==> config.mk <==
export PLATFORM = asap7
export DESIGN_NAME = collision_scanner
export DESIGN_NICKNAME = d
export VERILOG_FILES = /design/src/rtl/collision_scanner.sv
export SDC_FILE = /design/constraint.sdc
export NUM_CORES = 1
export LEC_CHECK = 0
export BUFFER_PORTS_ARGS = -buffer_cell BUFx2_ASAP7_75t_R
export CAP_MARGIN = 20
export CORE_MARGIN = 1
export CORE_UTILIZATION = 30
export CORNER = BC
export CTS_BUF_LIST = BUFx8_ASAP7_75t_R BUFx16f_ASAP7_75t_R
export DETAILED_ROUTE_END_ITERATION = 10
export GPL_TIMING_DRIVEN = 1
export PLACE_DENSITY = 0.48
export SYNTH_ARGS = -nofsm -noshare
export SYNTH_HDL_FRONTEND = slang
export SYNTH_SLANG_ARGS = --single-unit
==> constraint.sdc <==
# times in ps, capacitances in fF
create_clock -name clk -period 1834 [get_ports clk]
set_clock_uncertainty 15 [all_clocks]
set_input_delay 183.4 -clock clk [delete_from_list [all_inputs] [get_ports clk]]
set_output_delay 183.4 -clock clk [all_outputs]
set_load 5 [all_outputs]
==> src/rtl/collision_scanner.sv <==
// Sequential player-vs-bullets hitbox scanner: snapshot on start, one slot per clock.
// Optional COLLISION_EARLY_EXIT_EN: stop at the first hit instead of scanning every slot.

module collision_axis #(
    parameter int COORD_W = 8
) (
    input  logic [COORD_W-1:0] p,
    input  logic [COORD_W-1:0] lp,
    input  logic [COORD_W-1:0] b,
    input  logic [COORD_W-1:0] lb,
    output logic               hit
);
    logic [COORD_W-1:0] diff;
    logic [COORD_W:0]   half_sum;

    // Larger-minus-smaller keeps the distance exact; the half-sum needs the carry bit.
    always_comb begin
        diff     = (p >= b) ? (p - b) : (b - p);
        half_sum = {1'b0, lp >> 1} + {1'b0, lb >> 1};
        hit      = ({1'b0, diff} <= half_sum);
    end
endmodule

module collision_scanner #(
    parameter int COORD_W   = 8,
    parameter int N_BULLETS = 8,
    parameter int IDX_W     = 3
) (
    input  logic                         clk,
    input  logic                         reset,
    input  logic                         start,
    input  logic [COORD_W-1:0]           px,
    input  logic [COORD_W-1:0]           py,
    input  logic [COORD_W-1:0]           lpx,
    input  logic [COORD_W-1:0]           lpy,
    input  logic [N_BULLETS*COORD_W-1:0] bx,
    input  logic [N_BULLETS*COORD_W-1:0] by,
    input  logic [N_BULLETS*COORD_W-1:0] lbx,
    input  logic [N_BULLETS*COORD_W-1:0] lby,
    input  logic [N_BULLETS-1:0]         bValid,
    output logic                         busy,
    output logic                         isDone,
    output logic                         isCollide,
    output logic [N_BULLETS-1:0]         hitMask,
    output logic [IDX_W-1:0]             hitIdx,
    output logic [IDX_W:0]               hitCount
);
    localparam logic [IDX_W-1:0] LAST = IDX_W'(N_BULLETS - 1);

    typedef enum logic [1:0] {IDLE, SCAN, DONE} state_t;

    typedef struct packed {
        logic [COORD_W-1:0] x;
        logic [COORD_W-1:0] y;
        logic [COORD_W-1:0] lx;
        logic [COORD_W-1:0] ly;
    } box_t;

    state_t state, state_nxt;
    logic   load, step, finish;

    box_t                              player_q;
    logic [N_BULLETS-1:0][COORD_W-1:0] bx_q, by_q, lbx_q, lby_q;
    logic [N_BULLETS-1:0]              valid_q;
    logic [IDX_W-1:0]                  idx;

    // Lane 0 is the X axis, lane 1 the Y axis, both looking at slot idx.
    logic [1:0][COORD_W-1:0] ax_p, ax_lp, ax_b, ax_lb;
    logic [1:0]              ax_hit;
    logic                    slot_hit;

    assign ax_p  = {player_q.y,  player_q.x};
    assign ax_lp = {player_q.ly, player_q.lx};
    assign ax_b  = {by_q[idx],   bx_q[idx]};
    assign ax_lb = {lby_q[idx],  lbx_q[idx]};

    generate
        for (genvar a = 0; a < 2; a++) begin : g_axis
            collision_axis #(.COORD_W(COORD_W)) u_axis (
                .p   (ax_p[a]),
                .lp  (ax_lp[a]),
                .b   (ax_b[a]),
                .lb  (ax_lb[a]),
                .hit (ax_hit[a])
            );
        end
    endgenerate

    assign slot_hit = valid_q[idx] & ax_hit[0] & ax_hit[1];

    always_ff @(posedge clk or posedge reset) begin
        if (reset) state <= IDLE;
        else       state <= state_nxt;
    end

    always_comb begin
        state_nxt = state;
        load      = 1'b0;
        step      = 1'b0;
        finish    = 1'b0;
        case (state)
            IDLE: begin
                if (start) begin
                    load      = 1'b1;
                    state_nxt = SCAN;
                end
            end
            SCAN: begin
                step = 1'b1;
`ifdef COLLISION_EARLY_EXIT_EN
                if (slot_hit || idx == LAST) state_nxt = DONE;
`else
                if (idx == LAST) state_nxt = DONE;
`endif
            end
            DONE: begin
                finish    = 1'b1;
                state_nxt = IDLE;
            end
            default: state_nxt = IDLE;
        endcase
    end

    always_ff @(posedge clk or posedge reset) begin
        if (reset) begin
            player_q  <= '0;
            bx_q      <= '0;
            by_q      <= '0;
            lbx_q     <= '0;
            lby_q     <= '0;
            valid_q   <= '0;
            idx       <= '0;
            busy      <= 1'b0;
            isDone    <= 1'b0;
            isCollide <= 1'b0;
            hitMask   <= '0;
            hitIdx    <= '0;
            hitCount  <= '0;
        end else begin
            isDone <= finish;
            if (load) begin
                player_q  <= '{x: px, y: py, lx: lpx, ly: lpy};
                bx_q      <= bx;
                by_q      <= by;
                lbx_q     <= lbx;
                lby_q     <= lby;
                valid_q   <= bValid;
                idx       <= '0;
                busy      <= 1'b1;
                isCollide <= 1'b0;
                hitMask   <= '0;
                hitIdx    <= '0;
                hitCount  <= '0;
            end
            if (step) begin
                idx <= idx + 1'b1;
                if (slot_hit) begin
                    hitMask[idx] <= 1'b1;
                    hitCount     <= hitCount + 1'b1;
                    isCollide    <= 1'b1;
                    // isCollide still low means this is the first hit of the scan.
                    if (!isCollide) hitIdx <= idx;
                end
            end
            if (finish) busy <= 1'b0;
        end
    end
endmodule

==> flow_summary.ini, run 1 <==
[status]
status = complete, no violations

[grt]
grt_usage_pct = 8.45
grt_pass1_wl_um = 10300
grt_overflow = 0
first_global_vias = 16800
grt_max_degree = 139

[layout]
antenna_cells = 0
area_delta_synth_final_pct = 16.8
nFillCells = 4172
fin_nets = 2619
drive_above_1_share_pct = 41.8

[worst_setup_path]
cp_max_fo = 47
startpoint_type = flop
required_ps = 1870
cp.arrival_ps = 817
crit_type = flop to flop
end_kind = flop

[route]
vias = 18600
drtAntennaViolNets = 0
vias_per_cell = 7.19
drtIter0Drc = 434
postRouteWirelength_um = 7060
drc = 0
drtPass1Iterations = 4
wl_per_cell_um = 2.73

[sta]
maxSlewViolCount = 0
slew-limit-headroom_pct = 10.9
finalHoldViolCount = 0
min_period_ps = 781
max_slew.worst_pin.slew_ps = 285
timing.final.crit_share_pct = 42.6
fmax_mhz = 1280
rsz0062_at_grt = false
finalSetupTns_ps = 0
setup_viol = 0

[clocking]
cts_max_level = 1
clk_latency_ps = 70
post-cts-setup-buffers = 0
holdBufCountCts = 0
clock-sinks = 301
cts_root_buf = BUFx8
cts.path.max_buffers = 3
post_cts_resize_count = 0
cts_made_buffers = 19
path_clk_slew_ps = 14
cts_tree = done

[synthesis]
ys_ff_latch = 301
synth_area_um2 = 258
seq_area_frac_synth_pct = 44.3
yosysUniqueCellTypes = 45
synth.avg_cell_area_um2 = 0.144
ys_warn_count = 1
synthFlopType = DFFASRHQNx1
netlist_instances = 1786
async_flop_share_pct = 100

[die]
row_count = 108
die_h_um = 31.3
initial_utilization_pct = 30.2
die_area_um2 = 980
ios = 317
die_w_um = 31.3
coreArea_um2 = 853

[flow_run]
cap_violations = 0

[place]
numPortBuffers = 298
dp_hpwl_um = 5010
gp_congestion = 0.549

[worst_hold_path]
hp-class = flop to flop
-- kinds of logic (layout without fill, tap and decap cells) --
logic type,count (synthesis),in the layout,share of synthesized area (%)
and+or+nand+nor,631,631,21.9
AOI/OAI and AO/OA,587,587,25.3
DFF,301,301,44.3
buffers and inverters,213,446,5.10
xor gates and xnor gates,29,29,1.80
adders and majority gates,24,24,1.56
other,1,301,0.0170
-- layout by cell type (no fill, tap or decap), types with 19 or more instances in the layout --
master / n
AND2x2: 64
TIEHIx1: 301
BUFx2: 298
XNOR2x2: 23
OAI21x1: 21
OR3x1: 45
AO21x1: 79
NAND2x1: 381
DFFASRHQNx1: 301
OR2x2: 79
OA21x2: 323
AO33x2: 21
INVx1: 99
OA211x2: 68
BUFx16f: 19
-- worst max-delay path, stage by stage, from the launching register on --
cell and delay (ps):
DFFASRHQNx1 91, INVx2 83, OA211x2 69, OR3x1 23, INVx1 11, OR3x1 18
FAx1 14, INVx1 19, AO21x1 18, OAI21x1 9, MAJx2 22, FAx1 77
INVx1 29, AO21x1 18, OR3x1 13, AO221x1 17, AND4x1 23, OA21x2 18
AND4x1 24, AOI221x1 20, OA211x2 38, NAND2x1 28, OA31x2 26
-- synth_stat cells, types with 23 or more instances --
master       instances  area share (%)
OA21x2             323              13
AO21x1              79             2.7
OR3x1               45             1.5
XNOR2x2             23             1.4
INVx1               98             1.7
DFFASRHQNx1        301              44
NAND2x1            381              13
OR2x2               79             2.7
AND2x2              64             2.2
OA211x2             68             3.1
BUFx2              100             2.8
-- metrics by stage --
step / instances / hold WS, ps / setup WS [ps] / area (um^2) / utilization (%)
floorplan: 2086 / 22.1 / 1061 / 271 / -
global placement: 2555 / 23.5 / 1060 / 293 / 34.4
detailed placement: 2555 / 23.7 / 1059 / 293 / 34.4
CTS: 2587 / 24.5 / 1053 / 300 / 35.2
global route: 2590 / 24.8 / 1020 / 301 / 35.3
finish: 2590 / 24.7 / 1053 / 301 / 35.3
-- layout make-up --
cell class	count	area, um^2	share of cell area (%)
Clock buffer	21	6.01	2.00
Sequential cell	301	114	37.9
Timing Repair Buffer	315	24.3	8.06
Inverter	99	4.42	1.47
Clock inverter	11	0.656	0.218
Tie cell	301	13.2	4.37
Tap cell	271	7.90	2.62
Multi-Input combinational cell	1271	131	43.4
-- registers in the layout, indices dropped and copies added, names as in the netlist --
name,flops
bx_q,64
valid_q,8
lbx_q,56
hitCount,4
ax_lp,14
idx,3
hitMask,8
lby_q,56
busy,1
state,2
isDone,1
hitIdx,3
ax_p,16
by_q,64
isCollide,1
-- routing by layer --
metal / global-route usage [%] / wire, um
M2: 21.0 / 2990
M3: 16.4 / 3280
M4: 2.28 / 556
M5: 1.71 / 237
M6: 0 / 0
M7: 0 / 0
-- final timing paths --
check / start / endpoint / slack (ps) / cells past startpoint
max in group asynchronous: reset / hitIdx[0] / 1468 / 4
worst min register to register: busy / busy / 25 / 1
worst min-delay path: busy / busy / 25 / 1
min in group asynchronous: reset / by_q[48] / 118 / 2
worst max-delay path: idx[1] / hitIdx[1] / 1053 / 22
worst max register to register: idx[1] / hitIdx[1] / 1053 / 22
Power of run 1 is not shown: default switching activity piles up to over one toggle a cycle in this logic, so the estimate is an artifact.
==> inputs of run 2 (changes only) <==
Clock period 1834 ps to 800 ps, I/O delays scaled along.
==> flow_summary.ini, run 2 (synthesis gave the netlist of run 1 again) <==
[die]
initial_utilization_pct = 30.2
die_h_um = 31.3
coreArea_um2 = 853
ios = 317
die_area_um2 = 980
row_count = 108
die_w_um = 31.3

[place]
place_ws_ps = 142
gp_congestion = 0.550
dp_hpwl_um = 5040
place_area_um2 = 294
numPortBuffers = 298

[clocking]
cts_tree = done
cts_made_buffers = 19
cts_root_buf = BUFx8
holdBufCountCts = 4
post-cts-setup-buffers = 0
path_clk_slew_ps = 13
clock-sinks = 301
clk_latency_ps = 71
cts_max_level = 1
post_cts_resize_count = 0
cts.path.max_buffers = 3

[sta]
finalWorstSetupSlack_ps = 139
maxSlewViolCount = 72
finalSetupTns_ps = 0
min_period_ps = 661
timing.final.crit_share_pct = 82.7
slew-limit-headroom_pct = -6.28
finalHoldViolCount = 0
rsz0062_at_grt = false
max_slew.worst_pin.slew_ps = 340
fmax_mhz = 1510
setup_viol = 0

[worst_setup_path]
end_kind = flop
path_buf_inv = 2
path_cells = BUFx6f, NOR2x1, AO33x2, OR2x2, FAx1, INVx1, OA31x2, OR3x1, AOI21x1, AO21x1, AOI211x1, OR4x1, AND2x2, AO221x1, OA211x2, NAND2x1, OA31x2
required_ps = 836
cpMostUsedCell = OA31x2
crit_family = compound AO/OA/AOI/OAI gates
crit_type = flop to flop
cp.arrival_ps = 697
cp_max_fo = 77
cp_slowest_cell = NOR2x1
max_stage_delay_ps = 63
startpoint_type = flop

[layout]
nFillCells = 4212
fin_util_pct = 35.3
top_regs = bx_q: 64 flops, by_q: 64 flops
layout_common_cells = NAND2x1 (381), OA21x2 (323), BUFx2 (302)
final_common_cell = NAND2x1
area_delta_synth_final_pct = 16.9
antenna_cells = 0
stdcell_area_um2 = 301
drive_above_1_share_pct = 41.9
fin_nets = 2626

[route]
drtPass1Iterations = 5
wl_per_cell_um = 2.72
drtIter0Drc = 422
postRouteWirelength_um = 7050
drc = 0
drtAntennaViolNets = 0
vias = 18700
vias_per_cell = 7.20

[grt]
grt_pass1_wl_um = 10300
first_global_vias = 17000
grt_usage_pct = 8.48
grt_overflow = 0
grt_max_degree = 130

[worst_hold_path]
hp-class = primary input to asynchronous set/reset pin

[flow_run]
cap_violations = 0

[status]
violations = max-slew violations
status = complete, but fails checks
run 2: cell types whose count changed in the layout (fill, tap and decap cells not counted):
| cell | previous run | this run |
|---|---|---|
| BUFx16f | 19 | 17 |
| INVx5 | 1 | 0 |
| INVx3 | 2 | 5 |
| BUFx2 | 298 | 302 |
| BUFx3 | 8 | 10 |
| INVx4 | 1 | 2 |
| BUFx8 | 5 | 4 |
| BUFx6f | 6 | 9 |
| INVx2 | 7 | 4 |
run 2: worst reg2reg max path: cells and delay by family, from the launching register on:
kind / cells / stage delay, ps
adder cells (fa/ha/maj): 1 / 34
AND/OR/NAND/NOR: 6 / 212
buffers and inverters: 2 / 54
flip-flops: 1 / 48
AO/OA/AOI/OAI: 8 / 282
run 2: area by class of cell:
cell class	instances	area, um^2	area share, %
tie	301	13.2	4.37
multi-input combinational	1271	131	43.4
inverter	99	4.42	1.47
clock inverter	11	0.685	0.228
sequential	301	114	37.9
clock buffer	20	5.83	1.94
tap	271	7.90	2.62
timing repair buffer	322	24.5	8.14
run 2: path summary, 6_finish.rpt:
kind                            slack, ps    from  cells past startpoint         to
worst min-delay path                    5   reset                      2   by_q[35]
max in group asynchronous             575   reset                      4   bx_q[61]
worst max-delay path                  139  idx[1]                     17  hitIdx[0]
worst min register to register         24    busy                      1       busy
worst max register to register        139  idx[1]                     17  hitIdx[0]
min in group clk                        8  by[35]                      2   by_q[35]
run 2: metrics by stage:
stage | instances | hold WS [ps]
2_1_floorplan | 2086 | 22.1
6_report | 2596 | 5.33
4_1_cts | 2595 | 0.369
5_1_grt | 2596 | 1.37
3_3_place_gp | 2560 | 23.6
3_5_place_dp | 2560 | 23.7
run 2: per-layer routing:
layer  vias to the layer above  track usage [%]  wire length [um]
M1                        6802                -                 -
M2                       10700             21.0              2960
M3                         966             16.3              3230
M4                         171             2.39               596
M5                           0             1.98               261
M6                           0                0                 0
M7                           -                0                 0
Power of run 2 is left out for the same reason.
==> inputs of run 3 (changes only) <==
Settings changed: PLACE_DENSITY 0.48 to 0.5.
Clock period 800 ps to 560 ps, I/O delays scaled along.
==> flow_summary.ini, run 3 (synthesis gave the netlist of run 1 again) <==
[sta]
timing.final.crit_share_pct = 98.4
finalHoldViolCount = 0
finalWorstSetupSlack_ps = 8.99
fmax_mhz = 1810
setup_viol = 0
finalSetupTns_ps = 0
slew-limit-headroom_pct = 44.4
max_slew.worst_pin.slew_ps = 178
maxSlewViolCount = 0
min_period_ps = 551

[die]
die_area_um2 = 980
die_w_um = 31.3
row_count = 108
coreArea_um2 = 853
initial_utilization_pct = 30.2
die_h_um = 31.3
ios = 317

[layout]
top_regs = bx_q: 64 flops, by_q: 64 flops
fin_util_pct = 40.5
drive_above_1_share_pct = 53.7
fin_nets = 3199
final_common_cell = BUFx2
area_delta_synth_final_pct = 34.0
stdcell_area_um2 = 345
layout_common_cells = BUFx2 (819), NAND2x1 (379), OA21x2 (323)
antenna_cells = 0

[route]
wl_per_cell_um = 2.33
vias_per_cell = 6.68
vias = 21200
drtPass1Iterations = 4
postRouteWirelength_um = 7390
drtAntennaViolNets = 0
drtIter0Drc = 456
drc = 0

[worst_setup_path]
cp.arrival_ps = 599
end_kind = flop
required_ps = 608
crit_type = flop to flop
startpoint_type = flop
r2r_slack_ps = 9
cp_max_fo = 17

[grt]
grt_pass1_wl_um = 10900
grt_usage_pct = 8.82
grt_max_degree = 75
first_global_vias = 19600
grt_overflow = 0

[clocking]
cts_tree = done
path_clk_slew_ps = 14
clock-sinks = 301
cts.path.max_buffers = 3
cts_root_buf = BUFx8
clk_latency_ps = 72
cts_made_buffers = 19
cts_max_level = 1

[worst_hold_path]
hp-class = primary input to asynchronous set/reset pin

[flow_run]
cap_violations = 0

[place]
dp_hpwl_um = 5260
numPortBuffers = 298
place_ws_ps = -5.26
gp_congestion = 0.560
place_area_um2 = 298

[status]
status = complete, no violations
## run 3: cell count changes in the layout (fill, tap and decap cells not counted), moves of 3 or more
cell	change
BUFx3	+41
INVx4	+3
BUFx6f	+11
BUFx2	+517
## run 3: final cells by class
| type | count | area [um^2] |
|---|---|---|
| inverters | 99 | 4.51 |
| flip-flops and latches | 301 | 114 |
| clock buffers | 20 | 5.83 |
| well taps | 271 | 7.90 |
| multi-input cells | 1272 | 131 |
| tie cells | 301 | 13.2 |
| fillers | 4296 | 508 |
| repair buffers | 894 | 67.8 |
| clock inverters | 12 | 1.11 |
## run 3: worst paths after layout
path                         start           to  depth (start not counted)
max                         idx[0]  hitCount[1]                         20
min                          reset     by_q[24]                          4
max reg2reg                 idx[0]  hitCount[1]                         20
min reg2reg                   busy         busy                          1
max in group asynchronous    reset    lby_q[62]                          5
min in group clk           lby[52]    lby_q[52]                          4
## run 3: per-layer routing
layer	vias up	wire length [um]	part of all wire [%]	track usage, %
M1	7954	-	-	-
M2	12000	3020	41	21.4
M7	-	0	0	0
M4	189	588	8.0	1.95
M3	1045	3560	48	17.9
M6	0	0	0	0
M5	0	222	3.0	1.69
## run 3: timing repair
item,4_1_cts,5_1_grt
setup buffers,1,19
hold buffers,520,1
gates cloned,0,2
endpoints found under the hold margin,338,1
resized for setup,0,15
pin swaps,1,18
endpoints found under the setup margin,2,16
## run 3: metrics by stage
stage	cells	hold WS, ps
3_3_place_gp	2595	23.5
6_report	3170	5.48
4_1_cts	3148	0.0820
2_1_floorplan	2086	22.1
5_1_grt	3170	2.37
3_5_place_dp	2595	24.2
## run 3: worst max-delay path, cell delays in order (launching register included)
cell	delay [ps]
DFFASRHQNx1	46
BUFx10	22
BUFx3	14
BUFx3	14
INVx4	14
NAND2x1	9
AO33x2	37
OA21x2	24
FAx1	22
INVx1	18
OA31x2	19
OR3x2	30
AO21x2	25
OA211x2	23
AO21x1	24
OR4x1	31
AND2x2	16
AO221x1	29
OA211x2	39
OA211x2	33
AO21x2	18
Power of run 3 is left out for the same reason.
